$ cat config.mk
export PLATFORM = ihp-sg13g2
export DESIGN_NAME = multicycle_ctrl
export DESIGN_NICKNAME = d
export VERILOG_FILES = /design/src/rtl/multicycle_ctrl.sv
export SDC_FILE = /design/constraint.sdc
export NUM_CORES = 1
export LEC_CHECK = 0
export BUFFER_PORTS_ARGS = -buffer_cell sg13g2_buf_2
export CORE_UTILIZATION = 45
export DETAILED_ROUTE_END_ITERATION = 16
export PLACE_DENSITY = 0.78
export SKIP_CTS_REPAIR_TIMING = 1
export SYNTH_ARGS = -nofsm -noshare
export SYNTH_HDL_FRONTEND = slang
export SYNTH_SLANG_ARGS = --single-unit
$ cat constraint.sdc
create_clock -name clk -period 1.4 [get_ports clk]
set_input_delay 0.21 -clock clk [delete_from_list [all_inputs] [get_ports clk]]
set_output_delay 0.21 -clock clk [all_outputs]
set_load 0.005 [all_outputs]
$ cat src/rtl/multicycle_ctrl.sv
// Multi-cycle LEGv8 control sequencer: walks each instruction through its state
// sequence, handshakes variable-latency memories and counts retired instructions.
//
// state      | meaning
// -----------+-------------------------------------------------------------
// S_FETCH    | imem request; load IR and bump PC when imem_ready
// S_DECODE   | classify Op and latch the instruction class
// S_EXEC_R   | ALU on two registers
// S_EXEC_I   | ALU on register and immediate
// S_WB_ALU   | write ALU result back, retire
// S_ADDR     | effective address for LDUR/STUR
// S_MEM_RD   | data memory read, wait for dmem_ready
// S_WB_MEM   | write load data back, retire
// S_MEM_WR   | data memory write, retire on dmem_ready
// S_BRANCH   | evaluate branch, retire
// S_ILLEGAL  | undecodable opcode, terminal until reset
// S_FAULT    | memory wait timeout, terminal until reset
module multicycle_ctrl #(
  parameter int OP_W     = 11,
  parameter int WAIT_MAX = 15,
  parameter int CNT_W    = 32
) (
  input  logic             clk,
  input  logic             reset,
  input  logic [OP_W-1:0]  Op,
  input  logic             imem_ready,
  input  logic             dmem_ready,
  output logic             imem_req,
  output logic             pc_write,
  output logic             ir_write,
  output logic             Reg2Loc,
  output logic             ALUSrc,
  output logic             MemtoReg,
  output logic             RegWrite,
  output logic             MemRead,
  output logic             MemWrite,
  output logic             Branch,
  output logic [1:0]       ALUOp,
  output logic             instr_done,
  output logic [CNT_W-1:0] instr_count,
  output logic             illegal,
  output logic             fault
);

  typedef enum logic [3:0] {
    S_FETCH, S_DECODE, S_EXEC_R, S_EXEC_I, S_WB_ALU, S_ADDR,
    S_MEM_RD, S_WB_MEM, S_MEM_WR, S_BRANCH, S_ILLEGAL, S_FAULT
  } state_t;

  typedef enum logic [2:0] {C_NONE, C_R, C_I, C_LD, C_ST, C_BR} cls_t;

  localparam int WC_W = (WAIT_MAX < 2) ? 1 : $clog2(WAIT_MAX + 1);
  localparam logic [WC_W-1:0] WAIT_LIM = WC_W'(WAIT_MAX);

  state_t state, state_nxt;
  cls_t cls_q, dec_cls;
  logic [WC_W-1:0] wait_cnt;
  logic wait_hit, waiting;

  logic imem_req_c, pc_write_c, ir_write_c, reg2loc_c, alusrc_c, memtoreg_c;
  logic regwrite_c, memread_c, memwrite_c, branch_c, done_c;
  logic [1:0] aluop_c;

  always_comb begin
    dec_cls = C_NONE;
    casez (Op)
      11'b10001011000, 11'b11001011000, 11'b10001010000,
      11'b10101010000, 11'b10101011000, 11'b11101011000: dec_cls = C_R;
      11'b1001000100?, 11'b1101000100?,
      11'b1011000100?, 11'b1111000100?:                   dec_cls = C_I;
      11'b11111000010:                                    dec_cls = C_LD;
      11'b11111000000:                                    dec_cls = C_ST;
      11'b10110100???, 11'b01010100???:                   dec_cls = C_BR;
      default:                                            dec_cls = C_NONE;
    endcase
  end

  // Ready landing on the same cycle the counter hits the limit still wins.
  assign wait_hit = (WAIT_MAX != 0) && (wait_cnt == WAIT_LIM);
  assign waiting  = (state == S_FETCH) || (state == S_MEM_RD) || (state == S_MEM_WR);

  always_comb begin
    state_nxt  = state;
    imem_req_c = 1'b0;
    pc_write_c = 1'b0;
    ir_write_c = 1'b0;
    reg2loc_c  = 1'b0;
    alusrc_c   = 1'b0;
    memtoreg_c = 1'b0;
    regwrite_c = 1'b0;
    memread_c  = 1'b0;
    memwrite_c = 1'b0;
    branch_c   = 1'b0;
    done_c     = 1'b0;
    aluop_c    = 2'b00;
    case (state)
      S_FETCH: begin
        imem_req_c = 1'b1;
        if (imem_ready) begin
          ir_write_c = 1'b1;
          pc_write_c = 1'b1;
          state_nxt  = S_DECODE;
        end else if (wait_hit) begin
          state_nxt = S_FAULT;
        end
      end
      S_DECODE: begin
        case (dec_cls)
          C_R:        state_nxt = S_EXEC_R;
          C_I:        state_nxt = S_EXEC_I;
          C_LD, C_ST: state_nxt = S_ADDR;
          C_BR:       state_nxt = S_BRANCH;
          default:    state_nxt = S_ILLEGAL;
        endcase
      end
      S_EXEC_R: begin
        aluop_c   = 2'b10;
        state_nxt = S_WB_ALU;
      end
      S_EXEC_I: begin
        alusrc_c  = 1'b1;
        aluop_c   = 2'b11;
        state_nxt = S_WB_ALU;
      end
      S_WB_ALU: begin
        regwrite_c = 1'b1;
        alusrc_c   = (cls_q == C_I);
        aluop_c    = (cls_q == C_I) ? 2'b11 : 2'b10;
        done_c     = 1'b1;
        state_nxt  = S_FETCH;
      end
      S_ADDR: begin
        alusrc_c  = 1'b1;
        state_nxt = (cls_q == C_ST) ? S_MEM_WR : S_MEM_RD;
      end
      S_MEM_RD: begin
        memread_c = 1'b1;
        alusrc_c  = 1'b1;
        if (dmem_ready)    state_nxt = S_WB_MEM;
        else if (wait_hit) state_nxt = S_FAULT;
      end
      S_WB_MEM: begin
        regwrite_c = 1'b1;
        memtoreg_c = 1'b1;
        done_c     = 1'b1;
        state_nxt  = S_FETCH;
      end
      S_MEM_WR: begin
        memwrite_c = 1'b1;
        reg2loc_c  = 1'b1;
        alusrc_c   = 1'b1;
        if (dmem_ready) begin
          done_c    = 1'b1;
          state_nxt = S_FETCH;
        end else if (wait_hit) begin
          state_nxt = S_FAULT;
        end
      end
      S_BRANCH: begin
        reg2loc_c = 1'b1;
        branch_c  = 1'b1;
        aluop_c   = 2'b01;
        done_c    = 1'b1;
        state_nxt = S_FETCH;
      end
      S_ILLEGAL: state_nxt = S_ILLEGAL;
      S_FAULT:   state_nxt = S_FAULT;
      default:   state_nxt = S_FETCH;
    endcase
  end

  always_ff @(posedge clk or posedge reset) begin
    if (reset) begin
      state       <= S_FETCH;
      cls_q       <= C_NONE;
      wait_cnt    <= '0;
      instr_count <= '0;
      illegal     <= 1'b0;
      fault       <= 1'b0;
    end else begin
      state <= state_nxt;
      if (state_nxt != state)
        wait_cnt <= '0;
      else if (waiting && (wait_cnt != WAIT_LIM))
        wait_cnt <= wait_cnt + WC_W'(1);
      if (state == S_DECODE)
        cls_q <= dec_cls;
      if (done_c)
        instr_count <= instr_count + CNT_W'(1);
      if (state_nxt == S_ILLEGAL)
        illegal <= 1'b1;
      if (state_nxt == S_FAULT)
        fault <= 1'b1;
    end
  end

  // State resets to FETCH asynchronously, so the strobes are masked while reset is high.
  assign imem_req   = imem_req_c & ~reset;
  assign pc_write   = pc_write_c & ~reset;
  assign ir_write   = ir_write_c & ~reset;
  assign Reg2Loc    = reg2loc_c  & ~reset;
  assign ALUSrc     = alusrc_c   & ~reset;
  assign MemtoReg   = memtoreg_c & ~reset;
  assign RegWrite   = regwrite_c & ~reset;
  assign MemRead    = memread_c  & ~reset;
  assign MemWrite   = memwrite_c & ~reset;
  assign Branch     = branch_c   & ~reset;
  assign ALUOp      = aluop_c & {2{~reset}};
  assign instr_done = done_c     & ~reset;

endmodule

# Yosys cells after proc, flatten, opt, wreduce, memory -nomap -nowiden

Index checks and enable logic that the tools add are counted.

Input port bits: 15
Logic and storage cells: 95
RAM bits: 0
Bits in read-only memories: 0
Latch bits: 0
Output and inout bits: 47
Memories: 0
Register bits after elaboration: 45

Eq/ne operators: 37
Mux-type cells: 24
Order comparisons: 0
Add/sub/neg operators: 2
Shifts and indexed selects: 0
Bitwise logic cells: 12
Div/mod/pow operators: 0
Reduce and logical (&&, ||, !) cells: 14
Multiply operators: 0

Operator list:

| operator                                                         | count |
|---|---|
| 11-bit == test (second input constant)                           | 8 |
| 10-bit == test (second input constant)                           | 4 |
| 32-bit by 1-bit adder with 32-bit output (second input constant) | 1 |
| 4-bit case mux with 8 select lines                               | 1 |
| 4-bit == test (second input constant)                            | 7 |
| 4-bit two-way mux                                                | 7 |
| 4-bit by 3-bit == test with 1-bit output (second input constant) | 4 |
| 4-bit case mux with 4 select lines                               | 1 |
| 3-bit case mux with 5 select lines                               | 1 |
| 1-bit two-way mux                                                | 11 |
| 1-bit bitwise AND                                                | 10 |
| 2-bit OR reduction                                               | 5 |
| 3-bit by 2-bit == test with 1-bit output (second input constant) | 3 |
| 3-bit == test (second input constant)                            | 3 |
| 4-bit by 2-bit == test with 1-bit output (second input constant) | 2 |
| 8-bit by 7-bit == test with 1-bit output (second input constant) | 1 |
| 8-bit == test (second input constant)                            | 1 |
| 2-bit case mux with 4 select lines                               | 1 |
| 4-bit OR reduction                                               | 2 |
| 6-bit OR reduction                                               | 1 |
| 4-bit by 1-bit adder with 4-bit output (second input constant)   | 1 |
| 4-bit by 1-bit == test with 1-bit output (second input constant) | 1 |
| 4-bit logical NOT                                                | 1 |
| 4-bit != test                                                    | 1 |
| other kinds (9)                                                  | 11 |

# Longest topological paths before layout

Gate-level depths: netlist of run 1.

Depth in word-level cells: 9
Gate-level depth with buffers: 9
Mapped depth without buffers: 7

# Worst setup path before layout of run 1

No wires, ideal clock.

Path type: register to register
From: register instr_count[4]
To: register instr_count[22]
Clock period less this slack: 1.453 ns
Path buffers: 0
Stages on the path, launching flop included: 8
Setup time: 0.123 ns
Required time: 1.277 ns
Arrival time: 1.330 ns
Slack: -0.053 ns
Cells stage by stage: dfrbpq_1 -> and4_1 -> and2_2 -> and4_1 -> nand3b_1 -> nor2_2 -> nand4_1 -> xnor2_1

Word-level cells in the longest chain between the ends: 1

Ends and longest elaborated chain:

| element                                  | line | source |
|---|---|---|
| start, declared                          | 40   | `output logic [CNT_W-1:0] instr_count,` |
| start signal, assigned                   | 189  | `instr_count <= instr_count + CNT_W'(1);` |
| 32-bit by 1-bit adder with 32-bit output | 189  |  |

No other way between the ends.
A chain may end at the register's enable or synchronous reset.

# Final worst setup path of run 1

From: register instr_count[6]
To: register instr_count[22]

Same word-level chain as after synthesis.

==> results.py, run 1 <==
metrics = {
    "floorplanning": {
        "dieWidth_um": 135,
        "rows": 26,
        "core_area_um2": 9770,
        "start_util_pct": 45.9,
        "dieArea_um2": 18200,
        "tap_cells": 0,
        "die_h_um": 135,
        "io_pins": 62,
    },
    "synthesis": {
        "synth_seq_cells": 45,
        "syn_nets": 283,
        "netlist_area_um2": 4480,
        "syn_area_per_cell_um2": 16.7,
        "ys_seq_area_share_pct": 49.2,
        "synth_top_cell_by_area": "dfrbpq_1",
        "yosysUniqueCellTypes": 32,
        "synth_warnings": 1,
        "synthCells": 268,
        "yosys-top-cells-area": "dfrbpq_1 49%, xnor2_1 11%, nand2_1 4.0%",
        "yosysTopAreaCellShare_pct": 49.2,
    },
    "detailed_routing": {
        "routed-via-count": 2256,
        "wire_per_inst_um": 23.0,
        "drt-pass1-iter-count": 4,
        "drt_drc_violations_left": 0,
        "drt_iter0_markers": 161,
        "viasPerCell": 5.77,
        "drt_wl_total_um": 8980,
        "ant_nets": 0,
    },
    "worst_setup_path": {
        "crit_path_start_kind": "flip-flop",
        "worstPathArrival_ps": 1460,
        "cpMaxStageDelayCell": "dfrbpq_2",
        "critPathTopFamily": "simple AND/OR/NAND/NOR gates",
        "crit_path_frequent_cell": "and4_1",
        "reg2reg_slack_ps": 50,
        "critPathCaptureType": "flip-flop",
        "worst-r2r-cell-count": 9,
        "critPathBufInv": 2,
        "cpPeakStageDelay_ps": 190,
        "crit_required_ps": 1510,
        "r2r_end": "instr_count[22]$_DFFE_PP0P_",
        "cp_max_fo": 8,
        "cp_cell_sequence": "and4_1, and2_2, and4_1, nand3b_1, buf_4, nor2_2, buf_8, nand4_1, xnor2_1",
        "setup.worst_path.class": "reg -> reg",
        "r2r_start": "instr_count[6]$_DFFE_PP0P_",
    },
    "sta": {
        "setup_viol": 0,
        "skew_ps": 5.64,
        "fin_crit_sh_pct": 96.5,
        "fin_ws_ps": 49.5,
        "max_freq_ghz": 0.740,
        "fin_crit_ps": 1350,
        "rsz0062_at_grt": "true",
        "slew_viol_final": 0,
        "max_slew.worst_pin.slew_ps": 218,
        "drv_fanout": 0,
        "relSlewSlack_pct": 91.3,
        "finalHoldViolCount": 0,
    },
    "outcome": {
        "run_status": "completed",
    },
    "clocking": {
        "clkLatencyLatePin_ps": 230,
        "htreeDepth": 3,
        "cts.clk_slew.worst_paths_ps": 50,
        "numCtsBuffers": 9,
        "max-clock-path-buffers": 2,
        "cts_tree": "done",
        "root_buffer": "buf_4",
        "cts.sinks": 45,
    },
    "finish": {
        "drive_gt1_share_pct": 27.4,
        "regArea_um2": 2220,
        "num-fill-cells": 540,
        "instances_no_fill": 391,
        "final_cell_mix": "74 x buf_2, 40 x buf_1, 37 x dfrbpq_1",
        "layout.nets": 402,
        "layout_commonest_cell": "buf_2",
        "syn2layout_area_growth_pct": 26.4,
        "multiInputGateArea_um2": 2160,
        "diodes": 0,
    },
    "grt": {
        "antenna_found_initial": 0,
        "first_global_vias": 2295,
        "track_usage_pct": 7.03,
        "grt-busiest-layer": "Metal2",
        "use_metal2_pct": 18.5,
        "grt_pass1_wl_um": 14300,
        "use_metal4_pct": 0.104,
        "grt_max_degree": 9,
        "grt.metal3_usage_pct": 10.5,
        "overflow": 0,
    },
    "run": {
        "maxCapViolations": 0,
    },
    "pwr": {
        "p_per_area_nw_per_um2": 688,
        "peakVddDrop_uv": 5020,
        "p_leak_nw": 288,
        "p_total_mw": 3.89,
    },
    "placement": {
        "io_buffers": 61,
        "place_congestion": 0.537,
        "dp.cells": 370,
        "place_ws_ps": -35.2,
        "dp_hpwl_um": 7210,
    },
    "hold_path": {
        "hold_depth": 3,
        "worstHoldStart": "Op[1]",
        "hold_path_class": "in -> reg",
        "min_to": "cls_q[1]$_DFFE_PP0P_",
    },
}
-- synthesized netlist by cell type --
cell type / n
a21o_1: 5
a21oi_1: 8
a221oi_1: 4
a22oi_1: 7
and2_1: 9
and2_2: 1
and3_1: 1
and4_1: 6
buf_1: 6
buf_2: 2
buf_4: 1
dfrbpq_1: 45
inv_1: 12
mux2_1: 2
nand2_1: 25
nand2b_1: 5
nand2b_2: 1
nand3_1: 15
nand3b_1: 7
nand4_1: 8
nor2_1: 22
nor2_2: 2
nor2b_1: 5
nor2b_2: 1
nor3_1: 11
nor3_2: 1
nor4_1: 4
o21ai_1: 12
or2_1: 1
or4_1: 1
xnor2_1: 33
xor2_1: 5
-- state kept, by name (all words and copies together) (netlist names) --
signal,flops
cls_q,3
fault,1
illegal,1
instr_count,32
state,4
wait_cnt,4
-- routing by layer --
layer,routed length [um],vias up
Metal5,0,-
Metal4,254,0
Metal3,3830,44
Metal2,4900,1004
Metal1,-,1208
-- tightest hold or removal path, stage by stage --
cell and delay [ps]:
buf_2 70, nand3_1 50, a22oi_1 50
-- per-stage QoR --
stage | hold WS, ps | setup TNS [ps] | cell area [um2] | util, %
after floorplan | 267 | 0 | 4490 | -
after global placement | 271 | 0 | 5390 | 55.2
after detailed placement | 274 | -88.8 | 5390 | 55.2
after CTS | 172 | -181 | 5560 | 56.9
after global routing | 169 | -122 | 5660 | 58.0
final | 185 | 0 | 5660 | 58.0
-- worst max path at each step --
| stage | endpoint | cells after the start | slack (ps) | from |
|---|---|---|---|---|
| after floorplan | instr_count[25]$_DFFE_PP0P_ | 7 | 4 | instr_count[5]$_DFFE_PP0P_ |
| after global placement | fault$_DFFE_PP0P_ | 8 | 20 | state[0]$_DFF_PP0_ |
| after detailed placement | instr_count[25]$_DFFE_PP0P_ | 8 | -40 | instr_count[6]$_DFFE_PP0P_ |
| after CTS | instr_count[25]$_DFFE_PP0P_ | 8 | -50 | instr_count[6]$_DFFE_PP0P_ |
| after global routing | instr_count[22]$_DFFE_PP0P_ | 9 | -30 | state[2]$_DFF_PP0_ |
| final | instr_count[22]$_DFFE_PP0P_ | 9 | 50 | instr_count[6]$_DFFE_PP0P_ |
-- cells by family (layout without fill, tap and decap cells) --
| kind of cell | after synthesis | count (layout) | synth area share, % |
|---|---|---|---|
| AO/OA/AOI/OAI | 36 | 36 | 8.46 |
| XOR/XNOR | 38 | 38 | 12.3 |
| buffers and inverters | 21 | 144 | 3.16 |
| flip-flops | 45 | 45 | 49.2 |
| multiplexers | 2 | 2 | 0.810 |
| AND/OR/NAND/NOR | 126 | 126 | 26.1 |
-- area by class of cell --
cell class / instances / share of cell area, %
timing repair buffer: 117 / 18.6
inverter: 12 / 1.15
multi-input combinational: 202 / 38.1
sequential: 45 / 39.2
clock buffer: 12 / 2.69
clock inverter: 3 / 0.288
-- where the power goes --
part           internal (mW)  switching (mW)  total (mW)
Combinational          0.607           0.642        1.25
Clock                  0.266           0.276       0.543
Sequential              2.00           0.105        2.10
No activity file was read; power rests on OpenSTA's default activity.
==> run 2: changes to the inputs <==
Settings changed: PLACE_DENSITY 0.78 to 0.75.
Clock period 1.4 ns to 1.7 ns, I/O delays scaled along.
==> run 2 against run 1 <==
Net effect:
- critical path depth unchanged
- combinational power down 32%
- core utilization down 3.7 points
- total power down 23%
- highest routed layer unchanged
- largest cell class unchanged
- sequential share of layout area up 2.4 points
==> results.py, run 2 (synthesized netlist as in run 1, its figures left out) <==
metrics = {
    "outcome": {
        "run_status": "completed",
    },
    "worst_setup_path": {
        "cp_cell_sequence": "and4_1, and2_2, and4_1, nand3b_1, buf_4, nor2_2, buf_1, nand4_1, xnor2_1",
        "cpMaxStageDelayCell": "dfrbpq_1",
        "worstPathArrival_ps": 1690,
        "cpPeakStageDelay_ps": 230,
        "critPathCaptureType": "flip-flop",
        "crit_path_frequent_cell": "and4_1",
        "crit_path_start_kind": "flip-flop",
        "crit_required_ps": 1800,
        "setup.worst_path.class": "reg -> reg",
        "cp_max_fo": 8,
    },
    "pwr": {
        "power_frac_comb_pct": 28.2,
        "p_sw_uw": 786,
        "power_frac_clock_pct": 14.1,
        "p_leak_nw": 308,
        "internal_power_mw": 2.22,
        "peakVddDrop_uv": 3560,
        "pwr-share-seq_pct": 57.7,
        "swShare_pct": 26.2,
        "p_per_area_nw_per_um2": 567,
    },
    "finish": {
        "diodes": 0,
        "drive_gt1_share_pct": 21.5,
        "largest-register": "instr_count",
        "syn2layout_area_growth_pct": 18.3,
        "top_regs": "instr_count x32, state x4, wait_cnt x4",
        "layout_commonest_cell": "buf_2",
        "num-fill-cells": 538,
        "multiInputGateArea_um2": 2140,
        "regArea_um2": 2200,
        "layout.nets": 372,
        "final_cell_mix": "61 x buf_2, 45 x dfrbpq_1, 33 x xnor2_1",
        "largest_reg_flops": 32,
    },
    "detailed_routing": {
        "drt-pass1-iter-count": 4,
        "highest_layer": "Metal4",
        "drt_iter0_markers": 173,
        "ant_nets": 0,
        "drt_wl_total_um": 8430,
        "wire_per_inst_um": 23.5,
        "routed-via-count": 2169,
        "drt_drc_violations_left": 0,
        "wl_metal3_um": 3640,
        "dr_wl_metal4_um": 227,
        "wl_metal2_um": 4560,
        "viasPerCell": 6.06,
    },
    "clocking": {
        "root_buffer": "buf_4",
        "numCtsBuffers": 9,
        "cts_tree": "done",
        "cts.clk_slew.worst_paths_ps": 50,
        "htreeDepth": 3,
        "cts.sinks": 45,
        "max-clock-path-buffers": 2,
        "clkLatencyLatePin_ps": 230,
    },
    "grt": {
        "grt_max_degree": 9,
        "antenna_found_initial": 0,
        "grt_pass1_wl_um": 13500,
        "first_global_vias": 2168,
        "track_usage_pct": 6.57,
        "overflow": 0,
    },
    "sta": {
        "relSlewSlack_pct": 88.3,
        "setup_viol": 0,
        "fin_crit_sh_pct": 93.5,
        "max_slew.worst_pin.slew_ps": 294,
        "skew_ps": 8.69,
        "max_freq_ghz": 0.629,
        "drv_fanout": 0,
        "holdWs_ps": 247,
        "slew_viol_final": 0,
        "fin_tns_setup_ps": 0,
        "fin_crit_ps": 1590,
        "finalHoldViolCount": 0,
    },
    "floorplanning": {
        "dieArea_um2": 18200,
        "rows": 26,
        "die_h_um": 135,
        "start_util_pct": 45.9,
        "tap_cells": 0,
        "dieWidth_um": 135,
        "io_pins": 62,
        "core_area_um2": 9770,
    },
    "placement": {
        "dp_hpwl_um": 6740,
        "place_congestion": 0.505,
        "io_buffers": 61,
    },
    "hold_path": {
        "hold_path_class": "in -> reg",
    },
    "run": {
        "maxCapViolations": 0,
    },
}
-- run 2: cell types whose count changed in the layout (fill, tap and decap cells not counted) --
cell / delta
buf_4: -2
nor2_2: -1
nor2_1: +1
nand2b_2: -1
nand2b_1: +1
nor3_1: +1
buf_1: -15
buf_2: -13
nor3_2: -1
dfrbpq_1: +8
dfrbpq_2: -8
nor2b_1: +1
buf_8: -3
nor2b_2: -1
-- run 2: power by group through the flow --
stage | sequential (mW) | clock (mW) | combinational (mW)
6_report | 1.73 | 0.423 | 0.847
3_3_place_gp | 1.75 | 0 | 0.828
4_1_cts | 1.73 | 0.437 | 0.840
3_5_place_dp | 1.75 | 0 | 0.838
5_1_grt | 1.75 | 0.479 | 0.937
2_1_floorplan | 1.72 | 0 | 0.586
-- run 2: worst paths after layout --
| path | startpoint | end | slack (ps) | depth (start not counted) |
|---|---|---|---|---|
| max reg2reg | instr_count[4]$_DFFE_PP0P_ | instr_count[25]$_DFFE_PP0P_ | 110 | 9 |
| min reg2reg | illegal$_DFFE_PP0P_ | illegal$_DFFE_PP0P_ | 290 | 1 |
| min in group asynchronous | reset | instr_count[6]$_DFFE_PP0P_ | 410 | 2 |
| max in group asynchronous | reset | cls_q[1]$_DFFE_PP0P_ | 720 | 4 |
| min | Op[1] | cls_q[1]$_DFFE_PP0P_ | 250 | 3 |
| max | instr_count[4]$_DFFE_PP0P_ | instr_count[25]$_DFFE_PP0P_ | 110 | 9 |
-- run 2: metal layers --
metal / track usage [%] / up-vias
Metal3: 9.81 / 49
Metal2: 17.4 / 976
Metal1: - / 1144
Metal4: 0 / 0
Metal5: 0 / -
-- run 2: critical path, delay by kind of cell (launching register included) --
kind,cells,cell delay (ps)
xor gates and xnor gates,1,120
buffers and inverters,2,270
DFF,1,230
and+or+nand+nor,6,830
-- run 2: layout make-up --
class,instances,share of cell area [%]
inverters,12,1.23
clock inverters,3,0.308
multi-input cells,202,40.3
repair buffers,87,14.1
clock buffers,9,2.46
flip-flops and latches,45,41.6
-- run 2: per-stage QoR --
step / setup WS [ps] / total power, mW / cell area, um2 / utilization [%] / cells
after global placement: 161 / 2.58 / 5140 / 52.6 / 345
after detailed placement: 112 / 2.59 / 5140 / 52.6 / 345
after floorplan: 225 / 2.31 / 4480 / - / 268
final: 110 / 3.01 / 5300 / 54.3 / 358
after CTS: 81.8 / 3.01 / 5290 / 54.1 / 357
after global routing: -6.82 / 3.16 / 5300 / 54.3 / 358
==> run 3: changes to the inputs <==
Settings changed: ABC_AREA set to 1.
Clock period 1.7 ns to 1.5 ns, I/O delays scaled along.
==> run 3 against run 2 <==
Net effect:
- cell area increased by 2.1%
- critical path depth unchanged
- area after synthesis decreased by 4.0%
- setup slack got worse by 75 ps
- register-to-register slack got worse by 70 ps
- clock power increased by 13%
- die area decreased by 2.9%
- via count increased by 2.7%
- combinational power decreased by 11%
- core utilization increased by 4.5 points
- fmax increased by 8.6%
- critical endpoint is now instr_count[31]$_DFFE_PP0P_
- largest cell class unchanged
- largest power group unchanged
==> results.py, run 3 <==
metrics = {
    "sta": {
        "rsz0062_at_grt": "true",
        "relSlewSlack_pct": 89.8,
        "slew_viol_final": 0,
        "skew_ps": 4.72,
        "drv_fanout": 0,
        "setup_viol": 0,
        "fin_crit_sh_pct": 97.7,
        "fin_crit_ps": 1460,
        "max_freq_ghz": 0.683,
        "max_slew.worst_pin.slew_ps": 255,
        "fin_ws_ps": 35.1,
        "finalHoldViolCount": 0,
    },
    "synthesis": {
        "yosysMostFrequentCell": "inv_1",
        "ys_seq_area_share_pct": 51.2,
        "netlist_area_um2": 4300,
        "synthCells": 288,
        "yosysUniqueCellTypes": 22,
        "synth_warnings": 1,
        "synth_comb_area_leader": "simple AND/OR/NAND/NOR gates",
        "syn_nets": 303,
        "ys_dominant_reg_cell": "dfrbpq_1",
        "synth_compound_area_share_pct": 7.54,
        "synth_seq_cells": 45,
        "yosysTopAreaCellShare_pct": 51.2,
        "yosys-top-cells-area": "dfrbpq_1 51%, nand2_1 6.4%, inv_1 5.9%",
        "synth_mux_area_share_pct": 0,
        "ys_top_cells_by_count": "47 x inv_1, 45 x dfrbpq_1, 38 x nand2_1, 30 x nor2_1, 22 x a21oi_1",
        "yosys.area_share.simple_pct": 27.3,
        "synthXorXnorAreaFrac_pct": 7.42,
        "syn_area_per_cell_um2": 14.9,
        "synth_top_cell_by_area": "dfrbpq_1",
    },
    "worst_setup_path": {
        "crit_required_ps": 1610,
        "cp_max_fo": 4,
        "cpPeakStageDelay_ps": 220,
        "cp_cell_sequence": "nand2_1, nor3_1, nand2_2, nor3_2, nand4_1, nor3_2, nand3_1, nand2_1, nand2_1",
        "crit_path_frequent_cell": "nand2_1",
        "critPathCaptureType": "flip-flop",
        "cpMaxStageDelayCell": "dfrbpq_1",
        "critPathBufInv": 0,
        "critPathTopFamily": "simple AND/OR/NAND/NOR gates",
        "cp-startpoint": "instr_count[4]$_DFFE_PP0P_",
        "setup.worst_path.class": "reg -> reg",
        "worstPathArrival_ps": 1570,
        "crit_path_start_kind": "flip-flop",
        "r2r_start": "instr_count[4]$_DFFE_PP0P_",
    },
    "detailed_routing": {
        "drt_iter0_markers": 92,
        "routed-via-count": 2228,
        "viasPerCell": 5.50,
        "wire_per_inst_um": 20.8,
        "drt-pass1-iter-count": 4,
        "drt_wl_total_um": 8430,
        "drt_drc_violations_left": 0,
        "ant_nets": 0,
    },
    "floorplanning": {
        "tap_cells": 0,
        "rows": 25,
        "dieWidth_um": 133,
        "io_pins": 62,
        "dieArea_um2": 17600,
        "core_area_um2": 9210,
        "die_h_um": 133,
        "start_util_pct": 46.7,
    },
    "grt": {
        "first_global_vias": 2151,
        "grt_max_degree": 9,
        "overflow": 0,
        "track_usage_pct": 6.33,
        "antenna_found_initial": 0,
        "grt_pass1_wl_um": 12800,
    },
    "finish": {
        "top_regs": "instr_count x32, state x4, wait_cnt x4",
        "largest_reg_flops": 32,
        "syn2layout_area_growth_pct": 25.7,
        "drive_gt1_share_pct": 25.9,
        "layout_commonest_cell": "buf_2",
        "multiInputGateArea_um2": 1880,
        "final_cell_mix": "67 x buf_2, 49 x inv_1, 40 x buf_1",
        "regArea_um2": 2220,
        "layout.nets": 419,
        "diodes": 0,
        "num-fill-cells": 498,
        "largest-register": "instr_count",
    },
    "pwr": {
        "p_leak_nw": 265,
        "peakVddDrop_uv": 5450,
        "p_total_mw": 3.14,
        "p_per_area_nw_per_um2": 581,
    },
    "clocking": {
        "clkLatencyLatePin_ps": 220,
        "cts.sinks": 45,
        "max-clock-path-buffers": 2,
        "root_buffer": "buf_4",
        "cts_tree": "done",
        "htreeDepth": 3,
        "cts.clk_slew.worst_paths_ps": 50,
        "numCtsBuffers": 9,
    },
    "run": {
        "maxCapViolations": 0,
    },
    "outcome": {
        "run_status": "completed",
    },
    "hold_path": {
        "hold_path_class": "in -> reg",
        "worstHoldStart": "Op[1]",
    },
    "placement": {
        "place_ws_ps": -67.5,
        "place_congestion": 0.457,
        "io_buffers": 61,
        "dp_hpwl_um": 6600,
    },
}
run 3: cell families after synthesis:
family	count (synthesis)
flops	45
simple gates	137
xor+xnor	22
buf+inv	50
compound gates	34
run 3: area by class of cell:
type | instances | area share (%)
clock buffers | 9 | 2.41
repair buffers | 107 | 16.6
clock inverters | 3 | 0.302
flip-flops and latches | 45 | 41.0
inverters | 48 | 4.96
multi-input cells | 193 | 34.7
run 3: final timing paths:
path                                               end  slack (ps)  cells past startpoint
hold / removal                    cls_q[0]$_DFFE_PP0P_         250                      3
setup / recovery           instr_count[31]$_DFFE_PP0P_          40                      9
min in group asynchronous           state[2]$_DFF_PP0_         390                      2
hold reg to reg                      fault$_DFFE_PP0P_         290                      1
setup reg to reg           instr_count[31]$_DFFE_PP0P_          40                      9
max in group asynchronous  instr_count[31]$_DFFE_PP0P_         740                      4
run 3: metrics by stage:
step	setup TNS, ps	util (%)	hold slack, ps	cells	instance area [um2]
after floorplan	0	-	273	288	4300
after global placement	-125	54.7	275	373	5040
after detailed placement	-222	54.7	277	373	5040
after CTS	0	56.3	249	385	5190
after global routing	-339	58.8	247	405	5410
final	0	58.8	255	405	5410
run 3: per-layer routing:
| metal | vias up | GRT usage, % | wire length, um |
|---|---|---|---|
| Metal4 | 3 | 0 | 155 |
| Metal2 | 984 | 17.4 | 5050 |
| Metal3 | 39 | 9.00 | 3190 |
| Metal5 | - | 0 | 31 |
| Metal1 | 1202 | - | - |
run 3: worst reg2reg max path: cells and delay by family, from the launching register on:
kind,cells,stage delay (ps)
and+or+nand+nor,9,1130
DFF,1,220
run 3: power breakdown:
part / internal [mW] / total, mW / switching, mW
combinational: 0.348 / 0.758 / 0.410
sequential: 1.82 / 1.90 / 0.0840
clock: 0.226 / 0.480 / 0.253
